[src/rtl/mul4_share_ctrl.sv]
// Shares one 4x4 array multiplier between two requesters, product returned with requester id.
// Latency: accept to rsp_valid is MUL_LAT cycles; one product per MUL_LAT+2 cycles at best.
// Backpressure: rsp_ready low holds RESP and keeps both req ready low. Round-robin tie-break when MUL4_SHARE_RR_EN is defined.

module mul4_array (
    input  logic [3:0] a,
    input  logic [3:0] b,
    input  logic       cin,
    output logic [7:0] p
);
    logic [7:0] acc;

    // One shifted partial-product row per bit of b, summed row by row.
    always_comb begin
        acc = {7'b0, cin};
        for (int i = 0; i < 4; i++) begin
            acc = acc + ({4'b0, a & {4{b[i]}}} << i);
        end
    end

    assign p = acc;
endmodule

module mul4_share_ctrl #(
    parameter int MUL_LAT = 1    // settle cycles, 1..4
) (
    input  logic       clk,
    input  logic       rst,
    input  logic       req0_valid,
    output logic       req0_ready,
    input  logic [3:0] req0_a,
    input  logic [3:0] req0_b,
    input  logic       req1_valid,
    output logic       req1_ready,
    input  logic [3:0] req1_a,
    input  logic [3:0] req1_b,
    output logic       rsp_valid,
    input  logic       rsp_ready,
    output logic       rsp_id,
    output logic [7:0] rsp_p,
    output logic       busy
);
    typedef enum logic [1:0] {IDLE, CALC, RESP} state_t;

    state_t     state;
    logic [1:0] cnt;
    logic [3:0] op_a;
    logic [3:0] op_b;
    logic       op_id;
    logic [7:0] prod;
    logic       grant1;
    logic       accept;

`ifdef MUL4_SHARE_RR_EN
    logic ptr;

    // Tie goes to the requester that was not accepted last.
    always_comb grant1 = req1_valid & (~req0_valid | ~ptr);

    always_ff @(posedge clk or posedge rst) begin
        if (rst) begin
            ptr <= 1'b1;
        end else if (accept) begin
            ptr <= grant1;
        end
    end
`else
    always_comb grant1 = req1_valid & ~req0_valid;
`endif

    assign req0_ready = (state == IDLE) & req0_valid & ~grant1;
    assign req1_ready = (state == IDLE) & req1_valid & grant1;
    assign accept     = req0_ready | req1_ready;

    mul4_array u_mul (
        .a   (op_a),
        .b   (op_b),
        .cin (1'b0),
        .p   (prod)
    );

    always_ff @(posedge clk or posedge rst) begin
        if (rst) begin
            state     <= IDLE;
            cnt       <= 2'd0;
            op_a      <= 4'd0;
            op_b      <= 4'd0;
            op_id     <= 1'b0;
            rsp_valid <= 1'b0;
            rsp_p     <= 8'd0;
            rsp_id    <= 1'b0;
            busy      <= 1'b0;
        end else begin
            case (state)
                IDLE: begin
                    if (accept) begin
                        op_a  <= grant1 ? req1_a : req0_a;
                        op_b  <= grant1 ? req1_b : req0_b;
                        op_id <= grant1;
                        cnt   <= 2'(MUL_LAT - 1);
                        state <= CALC;
                        busy  <= 1'b1;
                    end
                end
                CALC: begin
                    if (cnt == 2'd0) begin
                        rsp_p     <= prod;
                        rsp_id    <= op_id;
                        rsp_valid <= 1'b1;
                        state     <= RESP;
                    end else begin
                        cnt <= cnt - 2'd1;
                    end
                end
                RESP: begin
                    if (rsp_ready) begin
                        rsp_valid <= 1'b0;
                        state     <= IDLE;
                        busy      <= 1'b0;
                    end
                end
                default: begin
                    state <= IDLE;
                    busy  <= 1'b0;
                end
            endcase
        end
    end
endmodule

[config.mk]
export PLATFORM = asap7
export DESIGN_NAME = mul4_share_ctrl
export DESIGN_NICKNAME = d
export VERILOG_FILES = /design/src/rtl/mul4_share_ctrl.sv
export SDC_FILE = /design/constraint.sdc
export NUM_CORES = 1
export LEC_CHECK = 0
export BUFFER_PORTS_ARGS = -buffer_cell BUFx2_ASAP7_75t_R
export CAP_MARGIN = 15
export CORE_ASPECT_RATIO = 0.5
export CORE_UTILIZATION = 35
export CORNER = BC
export DETAILED_ROUTE_END_ITERATION = 8
export HOLD_SLACK_MARGIN = 8.0
export REMOVE_ABC_BUFFERS = 1
export SLEW_MARGIN = 5
export SYNTH_ARGS = -nofsm -noshare
export SYNTH_HDL_FRONTEND = slang
export SYNTH_SLANG_ARGS = --single-unit
[constraint.sdc]
# times in ps, capacitances in fF
create_clock -name clk -period 420 [get_ports clk]
set_input_delay 42 -clock clk [delete_from_list [all_inputs] [get_ports clk]]
set_output_delay 42 -clock clk [all_outputs]
set_load 1 [all_outputs]
==> results.cfg, run 1 <==
[floorplan]
start_util = 0.357
coreArea_um2 = 71.5
die_area_um2 = 113
num_io_pins = 34
die_h_um = 8.04
fp.dieW_um = 14.1
core.rowCount = 22

[drt]
drc = 0
routed_wl_um = 457
vias_per_cell = 6.17
ant_nets = 0
first_iter_violations = 9
firstDrtPassIters = 3
vias = 1790
wl_per_cell_um = 1.58

[setup_path]
critical-path-max-stage-delay_ps = 67
crit_path_end_kind = flip-flop
arrival_ps = 408
start_kind = flip-flop
crit_chain = OR2x6 -> XOR2x1 -> XNOR2x1 -> FAx1 -> XNOR2x2 -> XNOR2x2 -> FAx1 -> OA211x2 -> AO21x1 -> OR5x1 -> OR5x1 -> NAND2x1
required_ps = 448
crit_fanout = 9
critPathKind = reg2reg
critPathTopFamily = simple AND/OR/NAND/NOR gates
cpMaxStageDelayCell = DFFASRHQNx1
path_buf_inv = 0

[timing]
finalClockSkew_ps = 3.00
hold_viol = 0
fmax_mhz = 2630
min_period_over_period = 0.904
finalSetupViolCount = 0
setup_tns_ps = 0
slew_viol_final = 0
rsz0062_at_grt = false
worstMarginPinSlew_ps = 151
period_minus_slack_ps = 380
slew_headroom = 0.527

[power]
p_leak_nw = 15.4
p_clk_frac = 0.082
peakVddDrop_mv = 4.40
power_per_cell_area_nw_per_um2 = 19700
swShare = 0.407
p_sw_uw = 236
seqPwrFrac = 0.303
combinationalPowerShare = 0.615
p_int_uw = 343

[cts]
cts.clk_slew.worst_paths_ps = 21
postCtsHoldBufs = 0
clk_latency_ps = 41
cts_resized = 0
root_buffer = BUFx4
h-tree-depth = 1
cts_buffer_depth = 2
numClockSinks = 24
cts_made_buffers = 3
cts_tree = built
cts_setup_buffers = 0

[outcome]
outcome = finished clean

[synth]
async_flop_share = 1.00
syn_area_per_cell_um2 = 0.129
synth_warnings = 1
yosysTopAreaCell = DFFASRHQNx1
syn_inst = 198
netlist_area_um2 = 25.6
ys_seq_elements = 24
synth_ff_type = DFFASRHQNx1
synth_top_area_frac = 0.356
ys_types = 35
synth_area_leaders = DFFASRHQNx1 36%, AO21x1 10%, NOR2x1 6.2%, INVx1 4.3%, AND3x1 4.1%
ys_seq_area_frac = 0.356

[final_layout]
nets = 271
drive_gt1_frac = 0.309
fillers = 390
area_delta_synth_final_pct = 14.9
instances_no_fill = 290
diodes = 0

[place]
routabilityCongestion = 0.519
portBuffers = 33
post-place-cells = 286
post-dp-hpwl_um = 357

[global_routing]
globalRouteOverflowTotal = 0
grt_first_pass_wirelength_um = 765
first_global_vias = 1669
track_usage = 0.0511
grt_max_degree = 25

[flow_run]
max_cap_violations = 0

[hold_path]
hold_path.class = in2reg
[cell type report]
type	count	area (µm²)	area share
flip-flops and latches	24	9.10	0.310
multi-input cells	133	13.8	0.470
well taps	44	1.28	0.0437
clock inverters	1	0.0729	0.00248
tie cells	24	1.05	0.0357
inverters	25	1.09	0.0372
clock buffers	3	0.306	0.0104
repair buffers	36	2.67	0.0908
[Yosys cell counts, types with 6 or more instances]
master       count
NAND2x1          6
OR3x1            7
AND3x1          12
INVx1           25
DFFASRHQNx1     24
OA21x2           9
AO21x1          30
BUFx2            8
OR2x2            7
NOR2x1          18
[worst register-to-register path, delay by kind of cell (launching register included)]
family / cells / stage delay (ps)
adders and majority gates: 2 / 55
and+or+nand+nor: 4 / 105
DFF: 1 / 67
AOI/OAI and AO/OA: 2 / 47
xor gates and xnor gates: 4 / 93
[logic make-up (layout without fill, tap and decap cells)]
| logic type | count (synthesis) | count (layout) | share of synthesized area |
|---|---|---|---|
| AND/OR/NAND/NOR | 69 | 69 | 0.253 |
| AO/OA/AOI/OAI | 49 | 49 | 0.189 |
| buffers and inverters | 40 | 65 | 0.102 |
| flip-flops | 24 | 24 | 0.356 |
| XOR/XNOR | 10 | 10 | 0.0639 |
| adder cells (fa/ha/maj) | 5 | 5 | 0.0342 |
| other | 1 | 24 | 0.00171 |
[through the flow]
stage	power (mW)	setup slack, ps	hold WS [ps]	cell area (µm²)	util
3_5_place_dp	0.536	43.6	38.5	29.0	0.405
4_1_cts	0.583	38.9	22.1	29.4	0.411
2_1_floorplan	0.474	47.8	36.8	25.0	-
5_1_grt	0.602	28.6	23.8	29.4	0.411
3_3_place_gp	0.533	49.2	38.1	29.0	0.405
6_report	0.579	40.4	22.2	29.4	0.411
[power groups by stage]
stage	Sequential (mW)	Combinational (mW)	Clock, mW
2_1_floorplan	0.184	0.290	0
3_3_place_gp	0.178	0.355	0
3_5_place_dp	0.179	0.357	0
4_1_cts	0.176	0.359	0.0489
5_1_grt	0.179	0.373	0.0504
6_report	0.175	0.356	0.0473
[cell usage in the layout, fill, tap and decap left out, types with 3 or more instances in the layout]
cell | Yosys | final
FAx1 | 3 | 3
AO21x1 | 30 | 30
XNOR2x2 | 5 | 5
BUFx2 | 8 | 33
AND4x1 | 4 | 4
OA21x2 | 9 | 9
AND2x2 | 5 | 5
BUFx3 | 1 | 3
OR4x1 | 4 | 4
NOR2x1 | 18 | 18
DFFASRHQNx1 | 24 | 24
OR2x2 | 7 | 7
NAND2x1 | 6 | 6
OR3x1 | 7 | 7
INVx1 | 25 | 25
XOR2x2 | 3 | 3
BUFx4 | 0 | 3
AND3x1 | 12 | 12
TIEHIx1 | 1 | 24
[flip-flops by register name, indices dropped and copies added (netlist names)]
register	count
state	2
rsp_p	8
op_b	4
rsp_id	1
op_a	4
busy	1
cnt	2
rsp_valid	1
op_id	1
[worst paths after layout]
kind | from | cells past startpoint | slack [ps] | end
hold / removal | rsp_ready | 3 | 22 | state[1]
setup reg to reg | op_b[0] | 12 | 40 | rsp_p[7]
min in group asynchronous | rst | 2 | 38 | rsp_p[0]
setup / recovery | op_b[0] | 12 | 40 | rsp_p[7]
max in group asynchronous | rst | 2 | 361 | op_b[1]
hold reg to reg | rsp_p[0] | 1 | 39 | rsp_p[0]
[per-layer routing]
| layer | wire length (µm) | vias up | global-route usage |
|---|---|---|---|
| M7 | 0 | - | 0 |
| M6 | 0 | 0 | 0 |
| M5 | 22 | 0 | 0.0160 |
| M4 | 23 | 27 | 0.0152 |
| M3 | 218 | 68 | 0.0970 |
| M2 | 193 | 980 | 0.122 |
| M1 | - | 715 | - |
Power figures use the tool's default switching activity.
==> inputs of run 2 (changes only) <==
--- a/config.mk
+++ b/config.mk
@@ -5,6 +5,7 @@
 export SDC_FILE = /design/constraint.sdc
 export NUM_CORES = 1
 export LEC_CHECK = 0
+export ABC_CLOCK_PERIOD_IN_PS = 420
 export BUFFER_PORTS_ARGS = -buffer_cell BUFx2_ASAP7_75t_R
 export CAP_MARGIN = 15
 export CORE_ASPECT_RATIO = 0.5
@@ -12,7 +13,6 @@
 export CORNER = BC
 export DETAILED_ROUTE_END_ITERATION = 8
 export HOLD_SLACK_MARGIN = 8.0
-export REMOVE_ABC_BUFFERS = 1
 export SLEW_MARGIN = 5
 export SYNTH_ARGS = -nofsm -noshare
 export SYNTH_HDL_FRONTEND = slang
==> run 2 against run 1 <==
Register-to-register slack improved by 2 ps. Fmax rose by 0.49%. Combinational power barely moved. First-iteration DRC count rose to 3.8 times the previous value. Total power fell by 0.19%. Setup slack improved by 1.9 ps. Clock-buffer cell count did not move. Sequential power barely moved. Die area did not move. Clock skew fell by 0.91 ps. Global-route usage rose by 0.27 points. Largest cell class unchanged. Largest power group unchanged. Highest routed layer unchanged.
==> results.cfg, run 2 (same netlist as run 1, synthesis figures left out) <==
[timing]
slew_headroom = 0.509
setup_tns_ps = 0
finalClockSkew_ps = 2.10
min_period_over_period = 0.899
fmax_mhz = 2650
finalSetupViolCount = 0
hold_viol = 0
slew_viol_final = 0
finalWorstSetupSlack_ps = 42.3
period_minus_slack_ps = 378
rsz0062_at_grt = false
worstMarginPinSlew_ps = 157

[cts]
cts.clk_slew.worst_paths_ps = 20
numClockSinks = 24
cts_setup_buffers = 0
cts_buffer_depth = 2
root_buffer = BUFx4
cts_tree = built
cts_made_buffers = 3
cts_resized = 0
postCtsHoldBufs = 0
h-tree-depth = 1
clk_latency_ps = 41

[floorplan]
start_util = 0.357
die_area_um2 = 113
fp.dieW_um = 14.1
coreArea_um2 = 71.5
num_io_pins = 34
die_h_um = 8.04
core.rowCount = 22

[final_layout]
drive_gt1_frac = 0.309
nets = 271
largest-register = rsp_p
layout.cells.most_common = BUFx2
reg_top3 = rsp_p: 8 flops, op_a: 4 flops, op_b: 4 flops
diodes = 0
layout_common_cells = 33 x BUFx2, 30 x AO21x1, 25 x INVx1
largest_reg_flops = 8
area_delta_synth_final_pct = 14.9

[power]
power_per_cell_area_nw_per_um2 = 19700
peakVddDrop_mv = 4.39
p_leak_nw = 15.4

[global_routing]
grt_first_pass_wirelength_um = 794
track_usage = 0.0538
globalRouteOverflowTotal = 0
grt_max_degree = 25
first_global_vias = 1746

[setup_path]
crit_path_end_kind = flip-flop
start_kind = flip-flop
crit_fanout = 9
arrival_ps = 406
critPathKind = reg2reg
required_ps = 448

[drt]
ant_nets = 0
first_iter_violations = 34
vias = 1820
firstDrtPassIters = 2
vias_per_cell = 6.28
drc = 0
wl_per_cell_um = 1.61
routed_wl_um = 466

[outcome]
outcome = finished clean

[place]
post-dp-hpwl_um = 367
pre_cts_slack_ps = 45.4
routabilityCongestion = 0.499
portBuffers = 33

[flow_run]
max_cap_violations = 0

[hold_path]
hold_path.class = in2reg
==> run 2: cell counts in the layout (fill, tap and decap cells not counted) <==
No cell type changed its count.
==> run 2: report_power, final <==
part	switching (mW)	total (mW)	internal (mW)
sequential	0.0420	0.176	0.134
combinational	0.164	0.355	0.191
clock	0.0283	0.0469	0.0186
==> run 2: final timing paths <==
path / cells after the start / slack (ps) / from / end
setup / recovery: 12 / 42 / op_b[0] / rsp_p[7]
hold / removal: 3 / 24 / rsp_ready / state[1]
setup reg to reg: 12 / 42 / op_b[0] / rsp_p[7]
hold reg to reg: 1 / 39 / rsp_p[0] / rsp_p[0]
max in group asynchronous: 2 / 358 / rst / op_a[0]
min in group asynchronous: 2 / 36 / rst / rsp_p[6]
==> run 2: worst max-delay path, cell delays in order (launching register included) <==
cell         delay, ps
DFFASRHQNx1         68
OR2x6               28
XOR2x1              19
XNOR2x1             22
FAx1                22
XNOR2x2             29
XNOR2x2             22
FAx1                31
OA211x2             31
AO21x1              16
OR5x1               32
OR5x1               34
NAND2x1             10
==> run 2: layer usage <==
metal  routed length (µm)  track usage
M3                    217        0.105
M6                      0            0
M7                      0            0
M5                     24       0.0178
M2                    200        0.124
M4                     24       0.0159
==> run 2: final cells by class <==
class	instances	area [µm²]
multi-input cells	133	13.8
flip-flops and latches	24	9.10
inverters	25	1.09
clock buffers	3	0.306
repair buffers	36	2.67
well taps	44	1.28
tie cells	24	1.05
fillers	368	42.2
clock inverters	1	0.0729
==> run 2: per-stage QoR <==
step / area (µm²) / instances / power [mW] / util / hold WS (ps)
6_report: 29.4 / 290 / 0.578 / 0.411 / 24.2
5_1_grt: 29.4 / 290 / 0.602 / 0.411 / 24.0
4_1_cts: 29.4 / 290 / 0.582 / 0.411 / 23.9
3_5_place_dp: 29.0 / 286 / 0.535 / 0.405 / 38.8
3_3_place_gp: 29.0 / 286 / 0.533 / 0.405 / 37.8
2_1_floorplan: 26.6 / 221 / 0.513 / - / 36.7
==> inputs of run 3 (changes only) <==
--- a/config.mk
+++ b/config.mk
@@ -5,6 +5,7 @@
 export SDC_FILE = /design/constraint.sdc
 export NUM_CORES = 1
 export LEC_CHECK = 0
+export ABC_AREA = 1
 export ABC_CLOCK_PERIOD_IN_PS = 420
 export BUFFER_PORTS_ARGS = -buffer_cell BUFx2_ASAP7_75t_R
 export CAP_MARGIN = 15
==> run 3 against run 2 <==
Via count shrank 0.66%. Die area is 3.7% higher. Highest routed layer unchanged. Final cell count rose by 7.6%. Global-route usage fell by 0.21 points. Setup slack improved by 27 ps. Cell area up 4.8%. Clock-buffer cell count unchanged.
==> results.cfg, run 3 <==
[setup_path]
required_ps = 448
cpMaxStageDelayCell = DFFASRHQNx1
crit_path_end_kind = flip-flop
critical-path-max-stage-delay_ps = 71
arrival_ps = 378
crit_chain = NOR2x2 -> NAND2x2 -> AOI21x1 -> OAI21x1 -> FAx1 -> AND2x2 -> FAx1 -> FAx1 -> INVx1 -> AOI21x1 -> OAI21x1 -> NAND2x1
startpoint = op_b[1]
r2r_start = op_b[1]
reg2reg_slack_ps = 70
start_kind = flip-flop
cp-endpoint = rsp_p[6]
reg2reg_depth = 12
r2r-end = rsp_p[6]
crit_fanout = 9
critPathKind = reg2reg
cpMostUsedCell = FAx1

[timing]
worstMarginPinSlew_ps = 149
finalClockSkew_ps = 2.58
rsz0062_at_grt = false
period_minus_slack_ps = 350
min_period_over_period = 0.834
slew_viol_final = 0
finalSetupViolCount = 0
setup_tns_ps = 0
hold_slack_ps = 18.7
hold_viol = 0
slew_headroom = 0.534
fmax_mhz = 2850

[drt]
wl_per_cell_um = 1.51
vias_per_cell = 5.79
firstDrtPassIters = 2
first_iter_violations = 44
routed_wl_um = 472
m2Wirelength_um = 205
vias = 1808
ant_nets = 0
m4WireLength_um = 36
drc = 0
m3WireLength_um = 217

[cts]
numClockSinks = 24
cts_made_buffers = 3
clk_latency_ps = 41
cts_setup_buffers = 0
cts_tree = built
root_buffer = BUFx4
cts_buffer_depth = 2
cts_resized = 0
cts.clk_slew.worst_paths_ps = 21
postCtsHoldBufs = 0
h-tree-depth = 1

[flow_run]
max_cap_violations = 0

[synth]
ys_seq_area_frac = 0.340
synth_area_leaders = DFFASRHQNx1 34%, NOR2x1 12%, AO21x1 9.5%, NAND2x1 6.2%, OAI21x1 5.7%
syn_area_per_cell_um2 = 0.123
netlist_area_um2 = 26.7
ys_seq_elements = 24
synth_ff_type = DFFASRHQNx1
synth_top_area_frac = 0.340
async_flop_share = 1.00
syn_inst = 218
ys_top_cells_by_count = 36 x NOR2x1, 33 x INVx1, 29 x AO21x1, 24 x DFFASRHQNx1, 19 x NAND2x1
synth_most_common_cell = NOR2x1
synth_warnings = 1
yosysTopAreaCell = DFFASRHQNx1
ys_types = 28

[global_routing]
first_global_vias = 1724
track_usage = 0.0517
grt_first_pass_wirelength_um = 804
globalRouteOverflowTotal = 0
grt_max_degree = 25
busiest_layer = M2
m3_usage = 0.101
use_m4 = 0.0183
grt_use_m2 = 0.120

[final_layout]
layout.cells.most_common = NOR2x1
layout_common_cells = 36 x NOR2x1, 33 x INVx1, 33 x BUFx2
drive_gt1_frac = 0.231
largest-register = rsp_p
nets = 293
area_delta_synth_final_pct = 15.2
diodes = 0
instances_no_fill = 312
largest_reg_flops = 8
reg_top3 = rsp_p: 8 flops, op_a: 4 flops, op_b: 4 flops
fillers = 386

[hold_path]
hold_path.class = in2reg

[power]
peakVddDrop_mv = 4.31
power_per_cell_area_nw_per_um2 = 18700
p_leak_nw = 15.3

[floorplan]
die_area_um2 = 117
start_util = 0.365
core.rowCount = 22
coreArea_um2 = 73.1
num_io_pins = 34
fp.dieW_um = 14.4
die_h_um = 8.18

[outcome]
outcome = finished clean

[place]
post-dp-hpwl_um = 392
portBuffers = 33
post-place-cells = 308
routabilityCongestion = 0.515
run 3: cell types whose count changed after synthesis, sizes merged, moves of 7 or more:
cell,before,now
NAND2,7,20
NOR2,18,37
OAI21,2,13
AOI21,2,12
OA21,9,2
OR2,9,0
INV,25,37
OR3,8,1
run 3: critical path, delay by kind of cell (launching register included):
kind            cells  cell delay [ps]
compound gates      4               54
fa+ha+maj           3              106
flops               1               71
buf+inv             1               13
simple gates        4               91
run 3: power by group:
part / leakage, nW / switching (mW) / internal, mW
clock: 0.277 / 0.0277 / 0.0186
combinational: 12.3 / 0.189 / 0.158
sequential: 2.71 / 0.0510 / 0.132
total: 15.3 / 0.268 / 0.308
run 3: metal layers:
metal / up-vias / share of wire
M1: 750 / -
M2: 963 / 0.43
M3: 81 / 0.46
M4: 14 / 0.076
M5: 0 / 0.028
M6: 0 / 0
M7: - / 0
run 3: worst min-delay path by stage:
stage / from / end / cells past startpoint
CTS: rsp_ready / rsp_valid / 3
global placement: cnt[0] / cnt[0] / 1
finish: rsp_ready / rsp_valid / 3
detailed placement: cnt[0] / cnt[0] / 1
floorplan: cnt[0] / cnt[0] / 1
global route: rsp_ready / rsp_valid / 3
run 3: metrics by stage:
stage	util	power [mW]	instance area [µm²]	setup WS, ps
finish	0.421	0.576	30.8	69.7
global route	0.421	0.603	30.8	52.5
CTS	0.421	0.582	30.8	67.1
detailed placement	0.416	0.536	30.4	70.5
global placement	0.416	0.532	30.4	80.9
floorplan	-	0.508	27.7	114
run 3: cell families (layout without fill, tap and decap cells):
kind of cell | after synthesis | in the layout | synth area share
other | 1 | 24 | 0.00164
flip-flops | 24 | 24 | 0.340
adder cells (fa/ha/maj) | 3 | 3 | 0.0229
buffers and inverters | 47 | 74 | 0.101
AND/OR/NAND/NOR | 76 | 76 | 0.258
AO/OA/AOI/OAI | 59 | 59 | 0.227
XOR/XNOR | 8 | 8 | 0.0486
run 3: layout make-up:
type | count | area, µm² | area share
multi-input combinational | 146 | 14.9 | 0.483
sequential | 24 | 9.10 | 0.295
timing repair buffer | 33 | 2.41 | 0.0781
inverter | 37 | 1.71 | 0.0554
tap | 44 | 1.28 | 0.0417
tie | 24 | 1.05 | 0.0341
clock buffer | 3 | 0.306 | 0.00994
clock inverter | 1 | 0.0729 | 0.00237
